<file path="src/rtl/hbridge_supervisor.sv">
// H-bridge start-up, gating and protection sequencer for N_LEG half-bridge legs.
// IDLE -> BOOT (low sides on) -> FORCE (fixed pattern) -> RUN (pass-through), with latched faults.
module hbridge_supervisor #(
   parameter int unsigned           N_LEG         = 2,
   parameter int unsigned           CNT_W         = 8,
   parameter int unsigned           T_BOOT        = 10,
   parameter int unsigned           T_FORCE       = 6,
   parameter logic [2*N_LEG-1:0]    FORCE_PATTERN = 4'b1001
) (
   input  logic                 i_CLK,
   input  logic                 i_RST,
   input  logic                 i_enable,
   input  logic                 i_clear,
   input  logic                 i_ext_fault,
   input  logic [2*N_LEG-1:0]   i_Q,
   output logic [2*N_LEG-1:0]   o_Q,
   output logic [2:0]           o_state,
   output logic                 o_on,
   output logic                 o_vg,
   output logic                 o_ctrl_rst_n,
   output logic                 o_fault,
   output logic [1:0]           o_fault_cause
);

   localparam int unsigned W = 2 * N_LEG;

   localparam logic [2:0] S_IDLE  = 3'd0;
   localparam logic [2:0] S_BOOT  = 3'd1;
   localparam logic [2:0] S_FORCE = 3'd2;
   localparam logic [2:0] S_RUN   = 3'd3;
   localparam logic [2:0] S_FAULT = 3'd4;

   localparam logic [CNT_W-1:0] BOOT_LAST  = CNT_W'(T_BOOT - 1);
   localparam logic [CNT_W-1:0] FORCE_LAST = CNT_W'(T_FORCE - 1);

   logic [2:0]       r_state;
   logic [CNT_W-1:0] r_timer;
   logic [W-1:0]     r_Q;
   logic             r_on;
   logic             r_vg;
   logic             r_ctrl_rst_n;
   logic             r_fault;
   logic [1:0]       r_fault_cause;

   logic             w_st;
   logic             w_active;
   logic             w_fault_req;
   logic [2:0]       w_nxt_state;
   logic [CNT_W-1:0] w_nxt_timer;
   logic [CNT_W-1:0] w_timer_inc;
   logic [1:0]       w_nxt_cause;
   logic [W-1:0]     w_nxt_Q;

   assign w_st        = |(i_Q[N_LEG-1:0] & i_Q[W-1:N_LEG]);
   assign w_active    = (r_state == S_BOOT) || (r_state == S_FORCE) || (r_state == S_RUN);
   assign w_fault_req = (w_active && i_ext_fault) || ((r_state == S_RUN) && w_st);
   // Saturating increment: the timer must never wrap back into a terminal-count match.
   assign w_timer_inc = (r_timer == '1) ? r_timer : r_timer + 1'b1;

   always_comb begin
      w_nxt_state = r_state;
      w_nxt_timer = r_timer;
      w_nxt_cause = r_fault_cause;
      case (r_state)
         S_IDLE: begin
            if (i_enable) begin
               w_nxt_state = S_BOOT;
               w_nxt_timer = '0;
            end
         end
         S_BOOT, S_FORCE, S_RUN: begin
            if (w_fault_req) begin
               w_nxt_state = S_FAULT;
               w_nxt_timer = '0;
               w_nxt_cause = {i_ext_fault, w_st && (r_state == S_RUN)};
            end else if (!i_enable) begin
               w_nxt_state = S_IDLE;
               w_nxt_timer = '0;
            end else if (r_state == S_BOOT) begin
               if (r_timer == BOOT_LAST) begin
                  w_nxt_state = S_FORCE;
                  w_nxt_timer = '0;
               end else begin
                  w_nxt_timer = w_timer_inc;
               end
            end else if (r_state == S_FORCE) begin
               if (r_timer == FORCE_LAST) begin
                  w_nxt_state = S_RUN;
                  w_nxt_timer = '0;
               end else begin
                  w_nxt_timer = w_timer_inc;
               end
            end
         end
         S_FAULT: begin
            if (!i_enable && i_clear) begin
               w_nxt_state = S_IDLE;
               w_nxt_cause = '0;
            end
         end
         default: begin
            w_nxt_state = S_IDLE;
            w_nxt_timer = '0;
            w_nxt_cause = '0;
         end
      endcase
   end

   // Gate pattern is decoded from the next state so a faulting pattern is blocked on the same edge.
   always_comb begin
      w_nxt_Q = '0;
      case (w_nxt_state)
         S_BOOT:  w_nxt_Q = {{N_LEG{1'b1}}, {N_LEG{1'b0}}};
         S_FORCE: w_nxt_Q = FORCE_PATTERN;
         S_RUN:   w_nxt_Q = i_Q;
         default: w_nxt_Q = '0;
      endcase
   end

   always_ff @(posedge i_CLK or negedge i_RST) begin
      if (!i_RST) begin
         r_state       <= S_IDLE;
         r_timer       <= '0;
         r_Q           <= '0;
         r_on          <= 1'b0;
         r_vg          <= 1'b0;
         r_ctrl_rst_n  <= 1'b0;
         r_fault       <= 1'b0;
         r_fault_cause <= '0;
      end else begin
         r_state       <= w_nxt_state;
         r_timer       <= w_nxt_timer;
         r_Q           <= w_nxt_Q;
         r_on          <= (w_nxt_state == S_FORCE) || (w_nxt_state == S_RUN);
         r_vg          <= (w_nxt_state == S_RUN);
         r_ctrl_rst_n  <= (w_nxt_state == S_RUN);
         r_fault       <= (w_nxt_state == S_FAULT);
         r_fault_cause <= w_nxt_cause;
      end
   end

   assign o_Q           = r_Q;
   assign o_state       = r_state;
   assign o_on          = r_on;
   assign o_vg          = r_vg;
   assign o_ctrl_rst_n  = r_ctrl_rst_n;
   assign o_fault       = r_fault;
   assign o_fault_cause = r_fault_cause;

endmodule

</file>
<file path="config.mk">
export PLATFORM = asap7
export DESIGN_NAME = hbridge_supervisor
export DESIGN_NICKNAME = d
export VERILOG_FILES = /design/src/rtl/hbridge_supervisor.sv
export SDC_FILE = /design/constraint.sdc
export NUM_CORES = 1
export LEC_CHECK = 0
export BUFFER_PORTS_ARGS = -buffer_cell BUFx2_ASAP7_75t_R
export CAP_MARGIN = 0
export CORE_UTILIZATION = 55
export CORNER = BC
export DETAILED_ROUTE_END_ITERATION = 7
export GPL_TIMING_DRIVEN = 0
export PLACE_DENSITY = 0.8
export REMOVE_ABC_BUFFERS = 1
export SLEW_MARGIN = 5
export SYNTH_ARGS = -nofsm -noshare
export SYNTH_HDL_FRONTEND = slang
export SYNTH_SLANG_ARGS = --single-unit
</file>
<file path="constraint.sdc">
# times in ps, capacitances in fF
create_clock -name i_CLK -period 275 [get_ports i_CLK]
set_input_delay 27.5 -clock i_CLK [delete_from_list [all_inputs] [get_ports i_CLK]]
set_output_delay 27.5 -clock i_CLK [all_outputs]
set_load 2 [all_outputs]
</file>
==> metrics.cfg, run 1 <==
[outcome]
status=finished clean

[detailed_routing]
antenna_left=0
wl_per_cell_um=1.37
totalWireLength_um=249
drt-initial-drc-count=35
drc_errors=0
drtPass1Iterations=2
num_vias=1038
vias_per_cell=5.70
wl_m4_um=20
wl_m3_um=118
m2_length_um=89

[sta]
relSlewSlack_pct=73.8
period_share_pct=86.7
worstMarginPinSlew_ps=83.8
tns_ps=0
final_max_slew_viol_count=0
fin_worst_skew_ps=2.08
hold_viol=0
grt_setup_unrepaired=false
max_freq_ghz=4.19
setup_viol=0
finalCriticalPeriod_ps=238

[power_and_ir_drop]
cellPowerDensity_nw_per_um2=16300
ir_drop_mv=9.30
p_leak_nw=8.63
power_mw=0.299

[clocking]
cts_tree=built
cts_root_buf=BUFx2
cts_resized=0
postCtsHoldBufs=1
numClockSinks=18
clock_latency_ps=32
clkTransAtPathRegs_ps=20
cts_setup_buffers=0
cts_inserted_buffers=3
clock_path_buffers=2
htreeDepth=1

[setup_path]
slowest_delay_ps=66
crit_family=simple AND/OR/NAND/NOR gates
path_class=reg2reg
critPathRequiredTime_ps=295
cp-start-kind=flop
cp.buffers_inverters=0
crit_path_max_fanout=13
crit_slowest_cell=DFFASRHQNx1
reg2reg_from=o_fault
end_kind=flop
cp.arrival_ps=259
path_cells=NAND2x1 -> NOR2x1 -> AO32x1 -> OR3x1 -> XNOR2x2 -> AND2x2
cp-startpoint=o_fault

[layout]
fillCellCount=157
multiInputGateArea_um2=6.93
area_growth_pct=18.5
seq_area_um2=6.82
drive_above_1_share_pct=36.8
finalNetCount=155
diodes=0

[floorplan]
row_count=19
die_y_um=7.31
die_w_um=7.31
initial_utilization_pct=57.6
io_pins=22
core_um2=26.9
die-area_um2=53.4

[logic_synthesis]
synth.avg_cell_area_um2=0.141
yosysWarnings=1
yosysUniqueCellTypes=30
synth-seq-area-share_pct=44.1
syn_area_um2=15.5
synthCells=110
synth_seq_cells=18

[global_routing]
grt_pass1_vias=985
grt_pass1_wl_um=402
track_usage_pct=6.09
grt-ovfl-total=0
grt_max_degree=19

[hold_path]
hold_path.class=in2reg
worstHoldStart=i_Q[1]

[run]
cap_viol_max_count=0

[place]
port_buffers=21
gp_congestion=0.476
hpwl_um=197

## path summary, 6_finish.rpt
kind	endpoint	depth (start not counted)	slack [ps]
worst min register to register	o_fault_cause[0]	2	49
worst max-delay path	r_timer[3]	6	37
worst max register to register	r_timer[3]	6	37
min in group asynchronous	o_fault_cause[1]	2	11
worst min-delay path	o_Q[1]	2	3
max in group asynchronous	o_state[0]	2	252
## worst reg2reg max path, stage by stage (launching register included)
cell and delay, ps:
DFFASRHQNx1 66, NAND2x1 28, NOR2x1 10, AO32x1 52
OR3x1 35, XNOR2x2 22, AND2x2 14
## cell usage in the layout, fill, tap and decap left out, types with 4 or more instances in the layout
master       instances
OAI21x1              5
OA21x2              10
NOR2x1               6
BUFx2               25
AO21x1               4
DFFASRHQNx1         18
OR3x1                5
TIEHIx1             18
INVx1               16
NAND2x1              7
## synth_stat cells
library cell  count  area share [%]
AND2x2            3             1.7
AND2x4            2             1.9
AND3x1            3             1.7
AND4x1            2             1.3
AND5x2            1             1.9
AO21x1            4             2.3
AO32x1            2             1.5
AO33x2            2             1.9
AOI21x1           2             1.5
AOI22x1           1            0.94
BUFx2             4             1.9
BUFx3             1            0.56
BUFx6f            3             2.8
DFFASRHQNx1      18              44
INVx1            16             4.5
INVx2             1            0.38
INVx6             1            0.75
NAND2x1           7             4.0
NAND2x2           1            0.94
NOR2x1            6             3.4
NOR3x1            1             1.0
OA211x2           2             1.5
OA21x2           10             6.6
OAI21x1           5             3.8
OR2x2             3             1.7
OR3x1             5             2.8
OR4x1             1            0.66
OR4x2             1            0.75
TIEHIx1           1            0.28
XNOR2x2           1             1.0
## sequential cells by signal, indices dropped and copies added, names as in the netlist
| signal | count |
|---|---|
| o_Q | 4 |
| o_ctrl_rst_n | 1 |
| o_fault | 1 |
| o_fault_cause | 2 |
| o_on | 1 |
| o_state | 1 |
| r_timer | 8 |
## through the flow
step	std cells	instance area (um2)	hold WS, ps	setup slack, ps	util, %
after floorplan	119	15.4	10.6	53.1	-
after global placement	178	18.1	34.8	42.5	67.2
after detailed placement	178	18.1	35.3	41.2	67.2
after CTS	182	18.3	2.86	37.0	68.3
after global routing	182	18.3	2.60	28.5	68.3
final	182	18.3	3.47	36.6	68.3
## layer usage
layer / GRT usage [%] / share of wire (%)
M7: 0 / 0
M6: 0 / 0
M5: 3.57 / 8.0
M4: 2.03 / 8.0
M3: 12.0 / 47
M2: 12.5 / 36
## logic make-up (layout without fill, tap and decap cells)
group	Yosys count	count (layout)	synth area share [%]
other	1	18	0.282
flip-flops	18	18	44.1
AO/OA/AOI/OAI	28	28	20.0
AND/OR/NAND/NOR	36	36	23.7
buffers and inverters	26	43	10.9
XOR/XNOR	1	1	1.04
## power by group
group	internal (mW)	switching [mW]	total (mW)
clock	0.0149	0.0284	0.0434
sequential	0.0925	0.0286	0.121
combinational	0.0634	0.0712	0.135
## area by class of cell
cell class / count / share of cell area, %
tie: 18 / 4.29
inverter: 18 / 4.77
tap: 38 / 6.04
clock buffer: 3 / 1.19
sequential: 18 / 37.2
timing repair buffer: 22 / 8.74
multi-input combinational: 65 / 37.8
Note: power is estimated with default switching activity, not from simulation.
==> run 2, diff against run 1 <==
--- a/config.mk
+++ b/config.mk
@@ -7,11 +7,13 @@
 export LEC_CHECK = 0
 export BUFFER_PORTS_ARGS = -buffer_cell BUFx2_ASAP7_75t_R
 export CAP_MARGIN = 0
-export CORE_UTILIZATION = 55
+export CELL_PAD_IN_SITES_DETAIL_PLACEMENT = 1
+export CELL_PAD_IN_SITES_GLOBAL_PLACEMENT = 1
+export CORE_UTILIZATION = 47
 export CORNER = BC
 export DETAILED_ROUTE_END_ITERATION = 7
 export GPL_TIMING_DRIVEN = 0
-export PLACE_DENSITY = 0.8
+export PLACE_DENSITY_LB_ADDON = 0.1
 export REMOVE_ABC_BUFFERS = 1
 export SLEW_MARGIN = 5
 export SYNTH_ARGS = -nofsm -noshare
==> run 2 against run 1 <==
Net effect: clock-buffer cell count unchanged; utilization down 8.2 points; total power up 0.72%; first-iteration DRC count down 26%; cell area up 0.32%; via count up 1.8%; die area up 12%; worst hold slack worse by 0.45 ps; register-to-register slack about the same; critical path depth unchanged; combinational power about the same; highest routed layer unchanged.
==> metrics.cfg, run 2 (synthesis gave the netlist of run 1 again) <==
[outcome]
status=finished clean

[global_routing]
grt_pass1_wl_um=459
grt-ovfl-total=0
track_usage_pct=6.10
grt_pass1_vias=1048
grt_max_degree=19

[layout]
top_register=r_timer
finalNetCount=155
mostFrequentLayoutCell=BUFx2
diodes=0
drive_above_1_share_pct=36.8
largest_register_ffs=8
area_growth_pct=18.8
final_cell_mix=BUFx2 (25), DFFASRHQNx1 (18), TIEHIx1 (18)
design_area_um2=18.4

[detailed_routing]
totalWireLength_um=275
m2_length_um=106
antenna_left=0
drc_errors=0
num_vias=1057
vias_per_cell=5.74
drtPass1Iterations=2
wl_m3_um=135
wl_per_cell_um=1.49
wl_m4_um=24
drt-initial-drc-count=26

[power_and_ir_drop]
p_leak_nw=8.63
ir_drop_mv=8.36
cellPowerDensity_nw_per_um2=16400

[clocking]
clkTransAtPathRegs_ps=21
cts_resized=0
cts_setup_buffers=0
postCtsHoldBufs=1
cts_inserted_buffers=3
numClockSinks=18
cts_root_buf=BUFx2
clock_latency_ps=33
htreeDepth=1
cts_tree=built
clock_path_buffers=2

[sta]
fin_worst_skew_ps=2.03
relSlewSlack_pct=73.7
tns_ps=0
grt_setup_unrepaired=false
setup_viol=0
worstMarginPinSlew_ps=84.2
period_share_pct=86.9
max_freq_ghz=4.18
finalCriticalPeriod_ps=239
final_max_slew_viol_count=0
final.setup.worst_slack_ps=36.0
hold_viol=0

[place]
gp_congestion=0.494
port_buffers=21
placed_area_um2=18.1
hpwl_um=226
pre_cts_ws_ps=37.9

[setup_path]
cp-startpoint=o_fault
path_class=reg2reg
slowest_delay_ps=67
reg2regPathDepth=6
rr_endpoint=r_timer[3]
reg2reg_from=o_fault
critPathCapture=r_timer[3]
reg2reg_slack_ps=36
cp-start-kind=flop
end_kind=flop
crit_path_max_fanout=13
crit_slowest_cell=DFFASRHQNx1
critPathRequiredTime_ps=297
path_cells=NAND2x1 -> NOR2x1 -> AO32x1 -> OR3x1 -> XNOR2x2 -> AND2x2
cp.arrival_ps=261

[floorplan]
core_um2=30.6
die-area_um2=59.9
die_w_um=7.74
initial_utilization_pct=50.6
die_y_um=7.74
io_pins=22
row_count=20

[hold_path]
hold_path.class=in2reg

[run]
cap_viol_max_count=0

run 2: final cells by class:
cell class | count | area, um2
Timing Repair Buffer | 22 | 1.60
Fill cell | 238 | 12.2
Tap cell | 40 | 1.17
Clock buffer | 3 | 0.219
Tie cell | 18 | 0.787
Inverter | 18 | 0.875
Sequential cell | 18 | 6.82
Multi-Input combinational cell | 65 | 6.93
run 2: where the power goes:
| group | switching [mW] | internal [mW] | total (mW) |
|---|---|---|---|
| clock | 0.0287 | 0.0149 | 0.0436 |
| sequential | 0.0294 | 0.0925 | 0.122 |
| combinational | 0.0723 | 0.0634 | 0.136 |
run 2: per-stage QoR:
stage	std cells	power (mW)	utilization [%]	hold WS, ps
finish	184	0.301	60.1	3.02
global route	184	0.314	60.1	2.18
CTS	184	0.303	60.1	2.76
detailed placement	180	0.261	59.1	35.4
global placement	180	0.257	59.1	35.4
floorplan	119	0.227	-	10.6
run 2: worst max-delay path, delay by kind of cell, from the launching register on:
family | cells | cell delay, ps
AOI/OAI and AO/OA | 1 | 52
xor gates and xnor gates | 1 | 22
DFF | 1 | 67
and+or+nand+nor | 4 | 84
run 2: how the worst min path moves through the flow:
stage	end	cells past startpoint	start
after floorplan	o_Q[0]	0	i_RST
after global placement	r_timer[4]	1	i_RST
after detailed placement	r_timer[5]	1	i_RST
after CTS	o_Q[1]	2	i_Q[1]
after global routing	o_Q[1]	2	i_Q[1]
final	o_Q[1]	2	i_Q[1]
run 2: per-layer routing:
layer,GRT usage [%],part of all wire (%),up-vias
M4,2.31,8.7,10
M1,-,-,414
M3,12.0,49,55
M5,2.50,2.9,0
M7,0,0,-
M6,0,0,0
M2,13.2,39,578
==> run 3, diff against run 2 <==
--- a/config.mk
+++ b/config.mk
@@ -9,6 +9,7 @@
 export CAP_MARGIN = 0
 export CELL_PAD_IN_SITES_DETAIL_PLACEMENT = 1
 export CELL_PAD_IN_SITES_GLOBAL_PLACEMENT = 1
+export CORE_ASPECT_RATIO = 1.1
 export CORE_UTILIZATION = 47
 export CORNER = BC
 export DETAILED_ROUTE_END_ITERATION = 7
==> run 3 against run 2 <==
Net effect: combinational power about the same; fmax is 1.8% lower; cell area increased by 0.32%; worst setup slack lost 4.5 ps; routed wire length decreased by 1.1%; sequential power hardly changed; worst hold slack better by 0.35 ps; total power decreased by 0.27%; die area hardly changed; sequential share of layout area fell by 0.12 points; register-to-register slack lost 4 ps; critical path type unchanged; critical endpoint unchanged.
==> metrics.cfg, run 3 (synthesis gave the netlist of run 1 again) <==
[global_routing]
grt_max_degree=19
grt-ovfl-total=0
grt_pass1_vias=1087
grt_pass1_wl_um=472
track_usage_pct=5.95

[power_and_ir_drop]
p_leak_nw=8.63
ir_drop_mv=7.63
cellPowerDensity_nw_per_um2=16300

[sta]
final_max_slew_viol_count=0
max_freq_ghz=4.11
worstMarginPinSlew_ps=87.0
relSlewSlack_pct=72.8
fin_worst_skew_ps=2.15
hold_viol=0
finalCriticalPeriod_ps=244
setup_viol=0
tns_ps=0
period_share_pct=88.6
grt_setup_unrepaired=false

[clocking]
cts_resized=0
clkTransAtPathRegs_ps=21
htreeDepth=1
cts_root_buf=BUFx2
clock_latency_ps=32
postCtsHoldBufs=1
cts_setup_buffers=0
cts_tree=built
cts_inserted_buffers=3
clock_path_buffers=2
numClockSinks=18

[setup_path]
crit_family=simple AND/OR/NAND/NOR gates
slowest_delay_ps=67
path_class=reg2reg
cp.buffers_inverters=0
reg2regPathDepth=6
critPathRequiredTime_ps=295
crit_slowest_cell=DFFASRHQNx1
cp-start-kind=flop
reg2reg_from=o_fault
path_cells=NAND2x1 -> NOR2x1 -> AO32x1 -> OR3x1 -> XNOR2x2 -> AND2x2
rr_endpoint=r_timer[3]
reg2reg_slack_ps=31
crit_path_max_fanout=13
end_kind=flop
cp.arrival_ps=264

[layout]
final_cell_mix=BUFx2 (25), DFFASRHQNx1 (18), TIEHIx1 (18)
drive_above_1_share_pct=36.8
largest_register_ffs=8
finalNetCount=155
design_area_um2=18.5
area_growth_pct=19.2
top_register=r_timer
diodes=0
mostFrequentLayoutCell=BUFx2

[hold_path]
holdPathStages=2
hold_path.class=in2reg
holdPathEnd=o_Q[1]
worstHoldStart=i_Q[1]

[run]
cap_viol_max_count=0

[detailed_routing]
m2_length_um=98
wl_m4_um=24
vias_per_cell=5.67
drc_errors=0
drtPass1Iterations=2
num_vias=1054
wl_per_cell_um=1.46
drt-initial-drc-count=19
totalWireLength_um=272
wl_m3_um=140
antenna_left=0

[place]
placed_area_um2=18.2
port_buffers=21
hpwl_um=222
gp_congestion=0.507

[outcome]
status=finished clean

[floorplan]
row_count=21
die-area_um2=59.9
die_y_um=8.02
initial_utilization_pct=50.6
io_pins=22
die_w_um=7.47
core_um2=30.6

[run 3: cell counts in the layout (fill, tap and decap cells not counted)]
No cell type changed its count.
[run 3: area by class of cell]
class / instances / area (um2)
timing repair buffer: 22 / 1.60
clock buffer: 3 / 0.219
sequential: 18 / 6.82
inverter: 18 / 0.875
fill: 239 / 12.2
tap: 42 / 1.22
multi-input combinational: 65 / 6.93
tie: 18 / 0.787
[run 3: per-layer routing]
layer,track usage [%],vias up,part of all wire (%)
M1,-,414,-
M2,13.0,581,36
M3,12.0,48,51
M4,2.08,11,8.8
M5,2.05,0,3.3
M6,0,0,0
M7,0,-,0
[run 3: per-stage QoR]
stage          utilization [%]  hold slack, ps  setup WS, ps  std cells  power (mW)
2_1_floorplan                -            10.6          53.1        119       0.227
3_3_place_gp              59.3            34.9          39.0        182       0.257
3_5_place_dp              59.3            34.9          37.4        182       0.260
4_1_cts                   60.3            2.94          33.1        186       0.303
5_1_grt                   60.3            1.89          25.9        186       0.313
6_report                  60.3            3.37          31.5        186       0.300
[run 3: worst max path at each step]
| stage | to | slack [ps] | startpoint | cells past startpoint |
|---|---|---|---|---|
| 2_1_floorplan | r_timer[3] | 53 | o_fault | 6 |
| 3_3_place_gp | r_timer[3] | 39 | o_fault | 6 |
| 3_5_place_dp | r_timer[3] | 37 | o_fault | 6 |
| 4_1_cts | r_timer[3] | 33 | o_fault | 6 |
| 5_1_grt | r_timer[3] | 26 | o_fault | 6 |
| 6_report | r_timer[3] | 31 | o_fault | 6 |
[run 3: worst reg2reg max path: stages, from the launching register on]
cell and delay (ps):
DFFASRHQNx1 67, NAND2x1 28, NOR2x1 10, AO32x1 53
OR3x1 37, XNOR2x2 22, AND2x2 14
[run 3: power by group]
group / internal [mW] / switching (mW) / total [mW]
logic: 0.0634 / 0.0720 / 0.135
registers: 0.0925 / 0.0289 / 0.121
clock network: 0.0149 / 0.0286 / 0.0435
